[src/rtl/nrf24_pkg.sv]
// Shared types and constants for the nRF24L01 SPI link.
package nrf24_pkg;

  typedef enum logic [2:0] {
    IDLE,
    LOAD,
    SHIFT,
    HOLD,
    GAP
  } xfer_state_t;

  localparam logic [7:0] R_REGISTER   = 8'h00;
  localparam logic [7:0] W_REGISTER   = 8'h20;
  localparam logic [7:0] R_RX_PAYLOAD = 8'h61;
  localparam logic [7:0] W_TX_PAYLOAD = 8'hA0;
  localparam logic [7:0] FLUSH_TX     = 8'hE1;
  localparam logic [7:0] FLUSH_RX     = 8'hE2;
  localparam logic [7:0] NOP          = 8'hFF;

  localparam int unsigned MAX_PAYLOAD = 32;

  // Requested byte counts above the transaction limit are truncated to it.
  function automatic int unsigned clamp_len(input int unsigned req, input int unsigned max_len);
    return (req > max_len) ? max_len : req;
  endfunction

endpackage

[src/rtl/nrf24_spi_xfer_clk_gen.sv]
// SCK half-period divider: alternating rise/fall strobes, one cycle before
// the registered SCK edge they cause.
module spi_clk_gen #(
  parameter int unsigned CLK_DIV = 5
) (
  input  logic clk,
  input  logic rst_n,
  input  logic en,
  input  logic clr,
  output logic rise_tick,
  output logic fall_tick
);

  localparam int unsigned CW = (CLK_DIV > 1) ? $clog2(CLK_DIV) : 1;
  localparam logic [CW-1:0] CNT_LAST = CW'(CLK_DIV - 1);
  localparam logic [CW-1:0] TICK_AT  = CW'(CLK_DIV - 2);

  logic [CW-1:0] cnt_q;
  logic          phase_q;
  logic          tick;

  assign tick      = en && (cnt_q == TICK_AT);
  assign rise_tick = tick && !phase_q;
  assign fall_tick = tick && phase_q;

  // Free-running half-period counter while enabled; phase selects rise/fall.
  always_ff @(posedge clk or negedge rst_n) begin
    if (!rst_n) begin
      cnt_q   <= '0;
      phase_q <= 1'b0;
    end else if (clr) begin
      cnt_q   <= '0;
      phase_q <= 1'b0;
    end else if (en) begin
      cnt_q <= (cnt_q == CNT_LAST) ? '0 : cnt_q + CW'(1);
      if (tick) phase_q <= ~phase_q;
    end
  end

endmodule

[src/rtl/nrf24_spi_xfer.sv]
// Multi-byte SPI mode-0 master for the nRF24L01: command plus payload under
// one CSN assertion, valid/ready byte feed, strobed receive.
module nrf24_spi_xfer
  import nrf24_pkg::*;
#(
  parameter int unsigned CLK_DIV = 5,
  parameter int unsigned MAX_LEN = 33,
  parameter int unsigned LEN_W   = $clog2(MAX_LEN + 1)
) (
  input  logic             clk_in,
  input  logic             key0_rst,
  input  logic             start,
  input  logic [LEN_W-1:0] len,
  input  logic [7:0]       tx_data,
  input  logic             tx_valid,
  output logic             tx_ready,
  output logic [7:0]       rx_data,
  output logic             rx_valid,
  output logic             busy,
  output logic             done,
  output logic             spi_sck,
  output logic             spi_mosi,
  output logic             spi_csn,
  input  logic             spi_miso
);

  localparam int unsigned      WAIT_W    = $clog2(CLK_DIV + 1);
  localparam logic [WAIT_W-1:0] WAIT_LAST = WAIT_W'(CLK_DIV - 1);

  xfer_state_t       state, next_state;
  logic [LEN_W-1:0]  len_q, cnt_q, cnt_inc;
  logic [2:0]        bit_q;
  logic [7:0]        tx_sh, rx_sh;
  logic [WAIT_W-1:0] wait_q;
  logic              rise_tick, fall_tick;
  logic              start_ok, byte_end, wait_end;

  assign start_ok = start && (len != '0);
  assign cnt_inc  = cnt_q + LEN_W'(1);
  assign byte_end = (state == SHIFT) && fall_tick && (bit_q == 3'd7);
  assign wait_end = (wait_q == WAIT_LAST);

  spi_clk_gen #(.CLK_DIV(CLK_DIV)) u_clk_gen (
    .clk       (clk_in),
    .rst_n     (key0_rst),
    .en        (state == SHIFT),
    .clr       (state == LOAD),
    .rise_tick (rise_tick),
    .fall_tick (fall_tick)
  );

  // State register.
  always_ff @(posedge clk_in or negedge key0_rst) begin
    if (!key0_rst) state <= IDLE;
    else           state <= next_state;
  end

  // Next-state decode; tx_ready is the LOAD-state handshake so the byte
  // following an 8th falling edge can be taken in the same cycle.
  always_comb begin
    next_state = state;
    tx_ready   = 1'b0;
    unique case (state)
      IDLE:  if (start_ok) next_state = LOAD;
      LOAD: begin
        tx_ready = tx_valid;
        if (tx_valid) next_state = SHIFT;
      end
      SHIFT: if (byte_end) next_state = (cnt_inc < len_q) ? LOAD : HOLD;
      HOLD:  if (wait_end) next_state = GAP;
      GAP:   if (wait_end) next_state = IDLE;
      default: next_state = IDLE;
    endcase
  end

  // Datapath and registered pin/status outputs.
  always_ff @(posedge clk_in or negedge key0_rst) begin
    if (!key0_rst) begin
      spi_csn  <= 1'b1;
      spi_sck  <= 1'b0;
      spi_mosi <= 1'b0;
      rx_valid <= 1'b0;
      rx_data  <= '0;
      busy     <= 1'b0;
      done     <= 1'b0;
      len_q    <= '0;
      cnt_q    <= '0;
      bit_q    <= '0;
      tx_sh    <= '0;
      rx_sh    <= '0;
      wait_q   <= '0;
    end else begin
      rx_valid <= 1'b0;
      done     <= 1'b0;
      unique case (state)
        IDLE: begin
          if (start_ok) begin
            len_q   <= LEN_W'(clamp_len(32'(len), MAX_LEN));
            cnt_q   <= '0;
            spi_csn <= 1'b0;
            busy    <= 1'b1;
          end
        end
        LOAD: begin
          bit_q <= '0;
          if (tx_valid) begin
            tx_sh    <= tx_data;
            spi_mosi <= tx_data[7];
          end
        end
        SHIFT: begin
          if (rise_tick) begin
            spi_sck <= 1'b1;
            rx_sh   <= {rx_sh[6:0], spi_miso};
          end
          if (fall_tick) begin
            spi_sck <= 1'b0;
            if (bit_q == 3'd7) begin
              rx_valid <= 1'b1;
              rx_data  <= rx_sh;
              cnt_q    <= cnt_inc;
            end else begin
              bit_q    <= bit_q + 3'd1;
              tx_sh    <= tx_sh << 1;
              spi_mosi <= tx_sh[6];
            end
          end
        end
        HOLD: begin
          if (wait_end) begin
            wait_q  <= '0;
            spi_csn <= 1'b1;
            done    <= 1'b1;
          end else begin
            wait_q <= wait_q + WAIT_W'(1);
          end
        end
        GAP: begin
          if (wait_end) begin
            wait_q <= '0;
            busy   <= 1'b0;
          end else begin
            wait_q <= wait_q + WAIT_W'(1);
          end
        end
        default: ;
      endcase
    end
  end

endmodule

[config.mk]
export PLATFORM = asap7
export DESIGN_NAME = nrf24_spi_xfer
export DESIGN_NICKNAME = d
export VERILOG_FILES = /design/src/rtl/nrf24_pkg.sv /design/src/rtl/nrf24_spi_xfer_clk_gen.sv /design/src/rtl/nrf24_spi_xfer.sv
export SDC_FILE = /design/constraint.sdc
export NUM_CORES = 1
export LEC_CHECK = 0
export ABC_AREA = 0
export BUFFER_PORTS_ARGS = -buffer_cell BUFx4_ASAP7_75t_R
export CELL_PAD_IN_SITES_DETAIL_PLACEMENT = 1
export CELL_PAD_IN_SITES_GLOBAL_PLACEMENT = 1
export CORE_ASPECT_RATIO = 0.75
export CORE_MARGIN = 1
export CORE_UTILIZATION = 49
export CORNER = WC
export DETAILED_ROUTE_END_ITERATION = 8
export PLACE_DENSITY = 0.81
export SLEW_MARGIN = 30
export SYNTH_ARGS = -nofsm -noshare
export SYNTH_HDL_FRONTEND = slang
export SYNTH_SLANG_ARGS = --single-unit
[constraint.sdc]
# times in ps, capacitances in fF
create_clock -name clk_in -period 900 [get_ports clk_in]
set_clock_uncertainty 20 [all_clocks]
set_input_delay 135 -clock clk_in [delete_from_list [all_inputs] [get_ports clk_in]]
set_output_delay 135 -clock clk_in [all_outputs]
set_load 0.5 [all_outputs]
==> results of run 1 <==
==> layer usage <==
layer  vias up  part of all wire, %  global-route usage (%)
M3         116                   50                   14.53
M4          29                  6.0                   1.963
M6           0                    0                       0
M5           0                  3.2                   1.973
M1        1077                    -                       -
M7           -                    0                       0
M2        1577                   41                   16.95
==> kinds of logic after synthesis <==
logic type             share of synthesized area (%)
AND/OR/NAND/NOR                                19.97
AO/OA/AOI/OAI                                  22.56
flip-flops                                     49.19
buffers and inverters                          6.622
XOR/XNOR                                       1.542
other                                         0.1051
==> power groups by stage <==
stage	Combinational [mW]	Clock, mW	Sequential (mW)
floorplan	0.0706	0	0.0836
global placement	0.0772	0	0.0876
detailed placement	0.0784	0	0.0882
CTS	0.0785	0.0279	0.0867
global route	0.0828	0.0292	0.0882
finish	0.0780	0.0275	0.0865
==> worst max-delay path by stage <==
stage | startpoint | to | slack, ps | cells past startpoint
floorplan | cnt_q[1]$_DFFE_PN0P_ | state[1]$_DFFE_PN0P_ | 424 | 8
global placement | state[2]$_DFFE_PN0P_ | cnt_q[2]$_DFFE_PN0P_ | 346 | 8
detailed placement | state[2]$_DFFE_PN0P_ | cnt_q[2]$_DFFE_PN0P_ | 335 | 8
CTS | state[2]$_DFFE_PN0P_ | cnt_q[2]$_DFFE_PN0P_ | 322 | 8
global route | state[2]$_DFFE_PN0P_ | cnt_q[2]$_DFFE_PN0P_ | 305 | 8
finish | state[2]$_DFFE_PN0P_ | cnt_q[2]$_DFFE_PN0P_ | 324 | 8
==> state kept, by name (all words and copies together) (netlist names), 3 cells and up <==
signal,flops
rx_data,8
rx_sh,8
state,3
wait_q,3
u_clk_gen.cnt_q,3
len_q,6
tx_sh,7
cnt_q,6
bit_q,3
==> layout make-up <==
class	instances	area [µm²]	area share [%]
sequential	54	20.47	42.06
multi-input combinational	181	18.34	37.69
timing repair buffer	33	3.368	6.920
tie	54	2.362	4.853
tap	58	1.691	3.475
inverter	38	1.677	3.445
clock buffer	6	0.5686	1.168
clock inverter	2	0.1895	0.3895
==> per-stage QoR <==
stage	utilization, %	std cells	total power, mW	area, µm²
4_1_cts	58.73	426	0.1931	48.67
6_report	58.73	426	0.1921	48.67
3_3_place_gp	57.81	418	0.1648	47.91
3_5_place_dp	57.81	418	0.1666	47.91
5_1_grt	58.73	426	0.2002	48.67
2_1_floorplan	-	339	0.1542	43.93
==> synthesized netlist by cell type, types with 2 or more instances <==
cell and n:
OA21x2 13, BUFx2 8, AOI21x1 17, OR3x1 11
DFFASRHQNx1 54, BUFx6f 2, OA211x2 11, NAND2x1 25
AND4x1 3, AND2x2 8, OR4x1 3, AO32x1 2
AO22x1 5, INVx1 37, AO21x1 26, OR2x2 2
NOR2x1 10, AND3x1 22, OAI21x1 9, XNOR2x2 4
==> critical path, delay by kind of cell (launching register included) <==
| kind | cells | cell delay, ps |
|---|---|---|
| AOI/OAI and AO/OA | 2 | 73 |
| buffers and inverters | 1 | 63 |
| DFF | 1 | 148 |
| and+or+nand+nor | 5 | 242 |
==> cells in the final DEF (no fill, tap or decap), types with 2 or more instances in the layout <==
| master | n |
|---|---|
| AND2x2 | 8 |
| AND3x1 | 22 |
| AND4x1 | 3 |
| AO21x1 | 26 |
| AO22x1 | 5 |
| AO32x1 | 2 |
| AOI21x1 | 17 |
| BUFx2 | 5 |
| BUFx4 | 33 |
| DFFASRHQNx1 | 54 |
| INVx1 | 37 |
| NAND2x1 | 25 |
| NOR2x1 | 10 |
| OA211x2 | 11 |
| OA21x2 | 13 |
| OAI21x1 | 9 |
| OR2x2 | 2 |
| OR3x1 | 11 |
| OR4x1 | 3 |
| TIEHIx1 | 54 |
| XNOR2x2 | 4 |
==> flow_summary.toml, run 1 <==
[power_and_ir_drop]
cellLeakagePower_nw = 491.2
clkPwrFrac_pct = 14.3
power.switching_mw = 0.07445
pwr-share-seq_pct = 45.1
powerDensity_mw_per_mm2 = 3947
combPwrFrac_pct = 40.6
vdd_drop_max_uv = 1266
p_sw_share_pct = 38.76
intPower_mw = 0.1171

[placed_design]
port_buffers = 33
post-place-ws_ps = 334.7
dp_hpwl_um = 550.6
place_congestion = 0.5072

[final_layout]
fin_nets = 386
drive_gt1_share_pct = 23.37
syn_to_final_growth_pct = 16.96
fillers = 589
antenna_cells = 0

[floorplanning]
die_area_um2 = 126.1
num_rows = 29
die_h_um = 9.980
io_pins = 34
start_util_pct = 50.21
fp.dieW_um = 12.64
core-area_um2 = 82.87

[setup_path]
critPathRequiredTime_ps = 942
slowest_delay_ps = 148
rr_worst_depth = 8
cp-end-kind = "flop"
path_class = "flop to flop"
worstPathArrival_ps = 617
r2r-start = "state[2]$_DFFE_PN0P_"
crit_chain = "NAND2x2 -> OR2x2 -> OR3x1 -> OR2x6 -> INVx2 -> OAI21x1 -> AO21x1 -> NAND2x1"
cp_slowest_cell = "DFFASRHQNx1"
reg2reg_slack_ps = 324
crit_fanout = 22
critPathLaunchType = "flop"
reg2reg_to = "cnt_q[2]$_DFFE_PN0P_"

[run]
maxCapViolCount = 0

[routing]
wl_m4_um = 43
drt-m2-wl_um = 292
wl_m3_um = 359
drtPass1Iterations = 3
drcViolationCount = 0
via_per_inst = 6.570
dr_total_vias = 2799
wl_um = 718
ant_nets = 0
drt_iter0_drc = 72
wl_per_cell_um = 1.685

[sta]
hold_viol_final = 0
fin_setup_tns_ps = 0
worst_pin_slew_ps = 188.8
finalCritPeriodShare_pct = 63.98
clock.fmax_mhz = 1737
setup_ws_ps = 324.2
finalCriticalPeriod_ps = 575.8
maxSlewHeadroom_pct = 41.01
hold_slack_ps = 51.70
slew_violations = 0
rsz0062_at_grt = "false"
finalSetupViolations = 0

[synth]
avgSynthCellArea_um2 = 0.1455
post-synth-top-area-cell = "DFFASRHQNx1"
synth_top_cell_area_share_pct = 49.19
ys_top_cells_by_area = "DFFASRHQNx1 (49%), AO21x1 (5.5%), NAND2x1 (5.3%)"
ys_types = 34
ys_ff_latch = 54
synth_area_um2 = 41.61
ys_seq_area_share_pct = 49.19
ys_warn_count = 1
synthFlopType = "DFFASRHQNx1"
async_flop_share_pct = 100.0
synthCells = 286

[grt]
grt_pass1_vias = 2664
grt_pass1_wl_mm = 1.229
grt_max_degree = 55
grt_usage_pct = 7.255
grt.overflow.total = 0

[min_path]
hold_path_end = "rx_sh[0]$_DFFE_PN0P_"
hp-start = "spi_miso"
min_path_type = "primary input to flop"
hold_depth = 2

[clock_tree]
clkTransAtPathRegs_ps = 80
clock-root-buffer = "BUFx2"
post_cts_resized = 0
cts_tree = "done"
clockBufferDepth = 2
clock-sinks = 54
clock_latency_ps = 89
cts_buffers = 5
post-cts-setup-buffers = 0
h-tree-depth = 2
cts_hold_buf = 0

[status]
outcome = "finished, final reports clean"
Power figures use the tool's default switching activity.
==> run 2, diff against run 1 <==
- ABC_AREA: 0 -> 1
- CORE_UTILIZATION: 49 -> 43
- PLACE_DENSITY: 0.81 -> 0.76
- clock period: 900 -> 510 ps (I/O delays scaled with it)
==> flow_summary.toml, run 2 <==
[placed_design]
dp_hpwl_um = 567.7
dp_cells = 452
place_congestion = 0.5094
post-place-ws_ps = 27.34
port_buffers = 33

[power_and_ir_drop]
intPower_mw = 0.2139
clkPwrFrac_pct = 14.5
power.switching_mw = 0.1549
power_mw = 0.3694
powerDensity_mw_per_mm2 = 7189
vdd_drop_max_uv = 2081
pwr-share-seq_pct = 36.5
p_sw_share_pct = 41.94
combPwrFrac_pct = 49.0
cellLeakagePower_nw = 521.5

[min_path]
min_path_type = "primary input to flop"
hold_depth = 3

[synth]
ys_types = 35
async_flop_share_pct = 100.0
synthTopCellsByCount = "DFFASRHQNx1 (54), INVx1 (52), AO21x1 (40)"
synth_area_um2 = 43.35
synth_xor_area_share_pct = 0.7400
synthAdderAreaFrac_pct = 0
ys_warn_count = 1
synth_top_cell_area_share_pct = 47.23
ys_seq_area_share_pct = 47.23
synth-simple-area-share_pct = 23.95
synth_compound_area_share_pct = 19.58
synth_comb_area_leader = "simple AND/OR/NAND/NOR gates"
avgSynthCellArea_um2 = 0.1394
synth_most_common_cell = "DFFASRHQNx1"
synthCells = 311
synthFlopType = "DFFASRHQNx1"
post-synth-top-area-cell = "DFFASRHQNx1"
ys_ff_latch = 54
ys_top_cells_by_area = "DFFASRHQNx1 (47%), AO21x1 (8.1%), NOR2x1 (7.9%)"

[status]
outcome = "finished, final reports clean"

[grt]
grt_usage_pct = 6.866
grt.overflow.total = 0
grt_pass1_wl_mm = 1.289
grt_pass1_vias = 2834
grt_max_degree = 55

[clock_tree]
post-cts-setup-buffers = 0
cts_tree = "done"
post_cts_resized = 0
clock-sinks = 54
clock-root-buffer = "BUFx4"
cts_hold_buf = 2
h-tree-depth = 2
cts_buffers = 5
clkTransAtPathRegs_ps = 49
clockBufferDepth = 2
clock_latency_ps = 89

[routing]
via_per_inst = 6.058
dr_total_vias = 2811
wl_m3_um = 365
ant_nets = 0
wl_m4_um = 45
drt-m2-wl_um = 323
drtPass1Iterations = 2
wl_per_cell_um = 1.623
wl_um = 753
drcViolationCount = 0
drt_iter0_drc = 56

[sta]
slew_violations = 0
fin_setup_tns_ps = 0
finalCriticalPeriod_ps = 492.1
hold_viol_final = 0
rsz0062_at_grt = "false"
clock.fmax_mhz = 2032
setup_ws_ps = 17.94
finalCritPeriodShare_pct = 96.48
worst_pin_slew_ps = 205.1
finalSetupViolations = 0
maxSlewHeadroom_pct = 35.92

[floorplanning]
start_util_pct = 44.81
core-area_um2 = 96.72
die_h_um = 10.70
num_rows = 31
fp.dieW_um = 13.59
io_pins = 34
die_area_um2 = 145.4

[setup_path]
rr_worst_depth = 6
path_class = "flop to flop"
crit_fanout = 19
worstPathArrival_ps = 535
critPathLaunchType = "flop"
critPathRequiredTime_ps = 553
cp-end-kind = "flop"

[final_layout]
reg_top3 = "rx_data: 8 flops, rx_sh: 8 flops, tx_sh: 7 flops"
instances_no_fill = 464
fin_nets = 420
final_cell_mix = "DFFASRHQNx1 (54), TIEHIx1 (54), INVx1 (52)"
fillers = 696
syn_to_final_growth_pct = 18.53
antenna_cells = 0
post-route-util_pct = 53.12
drive_gt1_share_pct = 20.90

[run]
maxCapViolCount = 0
-- run 2: changes by cell type after synthesis, sizes merged, moves of 3 or more --
cell   previous run  this run
NOR2             10        40
INV              38        54
AO21             27        41
AND3             22        11
OA211            11         0
AOI21            17         8
OA21             13         6
OAI21             9        16
OAI22             0         5
AO22              5         1
OR4               4         0
NAND2            26        29
XNOR2             4         1
-- run 2: critical path, cell delays in order (launching register included) --
cell and delay [ps]:
DFFASRHQNx1 131, INVx4 33, AND3x4 44, BUFx3 58, AND3x1 51, BUFx2 72
AO21x1 48
-- run 2: logic make-up after synthesis --
logic type | count (synthesis)
compound gates | 81
xor+xnor | 2
buf+inv | 66
flops | 54
other cells | 1
simple gates | 107
-- run 2: per-layer routing --
| metal | share of wire (%) | vias up | track usage, % |
|---|---|---|---|
| M3 | 48 | 83 | 13.57 |
| M2 | 43 | 1595 | 15.60 |
| M7 | 0 | - | 0 |
| M1 | - | 1113 | - |
| M4 | 6.0 | 20 | 2.594 |
| M5 | 2.4 | 0 | 1.840 |
| M6 | 0 | 0 | 0 |
-- run 2: power groups by stage --
stage / registers, mW / logic (mW) / clock network [mW]
floorplan: 0.134 / 0.164 / 0
global placement: 0.137 / 0.178 / 0
detailed placement: 0.138 / 0.181 / 0
CTS: 0.135 / 0.182 / 0.0550
global route: 0.137 / 0.192 / 0.0575
finish: 0.135 / 0.181 / 0.0536
-- run 2: worst paths after layout --
check / from / to / slack [ps]
worst min-delay path: len[2] / len_q[2]$_DFFE_PN0P_ / 9
min in group asynchronous: key0_rst / wait_q[0]$_DFFE_PN0P_ / 20
worst max register to register: state[1]$_DFFE_PN0P_ / rx_sh[7]$_DFFE_PN0P_ / 18
worst min register to register: cnt_q[4]$_DFFE_PN0P_ / cnt_q[4]$_DFFE_PN0P_ / 65
max in group asynchronous: key0_rst / spi_csn$_DFFE_PN1P_ / 359
worst max-delay path: state[1]$_DFFE_PN0P_ / rx_sh[7]$_DFFE_PN0P_ / 18
-- run 2: final cells by class --
class                           instances  area [µm²]  area share (%)
Sequential cell                        54       20.47           39.84
Tie cell                               54       2.362           4.597
Clock buffer                            5      0.5103          0.9932
Clock inverter                          3      0.5686           1.107
Tap cell                               62       1.808           3.519
Multi-Input combinational cell        190       19.19           37.34
Inverter                               54       2.435           4.739
Timing Repair Buffer                   42       4.039           7.860
-- run 2: stage by stage --
step                hold slack [ps]  instance area, µm²
finish                        9.156               51.38
global route                  6.474               51.38
CTS                          0.1077               51.23
detailed placement            64.02               50.01
global placement              62.39               50.01
floorplan                     13.66               45.66
==> run 3, diff against run 2 <==
- ABC_AREA: 1 -> default
- PLACE_DENSITY: 0.76 -> 0.75
==> flow_summary.toml, run 3 (synthesis results as in run 1) <==
[final_layout]
fillers = 653
regArea_um2 = 20.47
antenna_cells = 0
reg_top3 = "rx_data: 8 flops, rx_sh: 8 flops, tx_sh: 7 flops"
final_cell_mix = "DFFASRHQNx1 (54), TIEHIx1 (54), BUFx4 (38)"
multi_input_area_um2 = 18.34
finalInstanceArea_um2 = 49.78
fin_nets = 399
syn_to_final_growth_pct = 19.62
drive_gt1_share_pct = 25.98

[grt]
grt_max_degree = 55
grt_pass1_vias = 2808
grt_pass1_wl_mm = 1.289
grt.overflow.total = 0
grt_usage_pct = 7.052

[floorplanning]
io_pins = 34
num_rows = 31
die_area_um2 = 140.5
core-area_um2 = 94.46
start_util_pct = 44.05
fp.dieW_um = 13.36
die_h_um = 10.52

[routing]
drcViolationCount = 0
ant_nets = 0
drt_iter0_drc = 41
drtPass1Iterations = 4
via_per_inst = 6.494
wl_um = 749
wl_per_cell_um = 1.691
dr_total_vias = 2877

[setup_path]
r2r-start = "state[2]$_DFFE_PN0P_"
reg2reg_to = "rx_sh[0]$_DFFE_PN0P_"
critPathRequiredTime_ps = 550
cp-end-kind = "flop"
reg2reg_slack_ps = 24
critPathLaunchType = "flop"
worstPathArrival_ps = 526
path_class = "flop to flop"
crit_fanout = 20
rr_worst_depth = 7

[clock_tree]
clock_latency_ps = 87
clockBufferDepth = 2
post-cts-setup-buffers = 0
clock-root-buffer = "BUFx4"
cts_tree = "done"
cts_buffers = 5
clkTransAtPathRegs_ps = 44
post_cts_resized = 0
h-tree-depth = 2
clock-sinks = 54
cts_hold_buf = 0

[power_and_ir_drop]
cellLeakagePower_nw = 512.3
vdd_drop_max_uv = 2903
powerDensity_mw_per_mm2 = 6946

[sta]
maxSlewHeadroom_pct = 32.91
finalSetupViolations = 0
slew_violations = 0
setup_ws_ps = 24.29
worst_pin_slew_ps = 214.7
hold_slack_ps = -9.327
finalCritPeriodShare_pct = 95.24
fin_setup_tns_ps = 0
clock.fmax_mhz = 2059
rsz0062_at_grt = "false"
finalCriticalPeriod_ps = 485.7
hold_viol_final = 11

[status]
outcome = "complete, but fails checks"
violations = "hold timing"

[placed_design]
port_buffers = 33
placed_area_um2 = 49.02
dp_hpwl_um = 568.3
post-place-ws_ps = 26.35
place_congestion = 0.5180

[min_path]
min_path_type = "primary input to asynchronous set/reset pin"

[run]
maxCapViolCount = 0
-- run 3: cell types whose count changed in the layout (fill, tap and decap cells not counted), sizes merged, moves of 5 or more --
cell / delta
AND3: +11
AO21: -14
AOI21: +9
INV: -15
NOR2: -30
OA21: +7
OA211: +11
OAI21: -7
OAI22: -5
-- run 3: power by group --
part / switching (mW) / total, mW / leakage [nW] / internal [mW]
clock: 0.0323 / 0.0486 / 12.1 / 0.0163
sequential: 0.0279 / 0.148 / 115 / 0.120
combinational: 0.0740 / 0.149 / 385 / 0.0742
-- run 3: through the flow --
stage                     hold slack, ps  utilization [%]  instances  total power, mW
after floorplan                    13.66                -        339           0.2718
after global routing               4.022            52.69        443           0.3616
after detailed placement           62.51            51.89        435           0.3006
after CTS                          4.274            52.69        443           0.3484
final                             -9.327            52.69        443           0.3457
after global placement             62.04            51.89        435           0.2976
-- run 3: critical path, stage by stage, from the launching register on --
cell and delay, ps:
DFFASRHQNx1 113, NAND2x2 32, OR2x2 34, BUFx2 73, NOR2x1 86, AND2x2 59, NOR2x1 16, AO21x1 26
-- run 3: final cells by class --
| class | count | area share [%] |
|---|---|---|
| inverter | 38 | 3.368 |
| clock inverter | 3 | 0.4979 |
| tie | 54 | 4.745 |
| tap | 62 | 3.632 |
| timing repair buffer | 46 | 8.758 |
| clock buffer | 5 | 1.025 |
| multi-input combinational | 181 | 36.85 |
| sequential | 54 | 41.12 |
-- run 3: layer usage --
| layer | vias up | wire length, µm | global-route usage (%) | share of wire [%] |
|---|---|---|---|---|
| M7 | - | 0 | 0 | 0 |
| M6 | 0 | 0 | 0 | 0 |
| M5 | 0 | 27 | 2.131 | 3.6 |
| M4 | 30 | 45 | 2.016 | 6.0 |
| M3 | 102 | 356 | 12.96 | 48 |
| M2 | 1642 | 319 | 17.61 | 43 |
| M1 | 1103 | - | - | - |
-- run 3: worst max path at each step --
stage                           end                  from  slack [ps]
2_1_floorplan  state[1]$_DFFE_PN0P_  cnt_q[1]$_DFFE_PN0P_          34
3_3_place_gp   rx_sh[0]$_DFFE_PN0P_  state[2]$_DFFE_PN0P_          37
3_5_place_dp   rx_sh[0]$_DFFE_PN0P_  state[2]$_DFFE_PN0P_          26
4_1_cts        rx_sh[0]$_DFFE_PN0P_  state[2]$_DFFE_PN0P_          20
5_1_grt        rx_sh[0]$_DFFE_PN0P_  state[2]$_DFFE_PN0P_           8
6_report       rx_sh[0]$_DFFE_PN0P_  state[2]$_DFFE_PN0P_          24
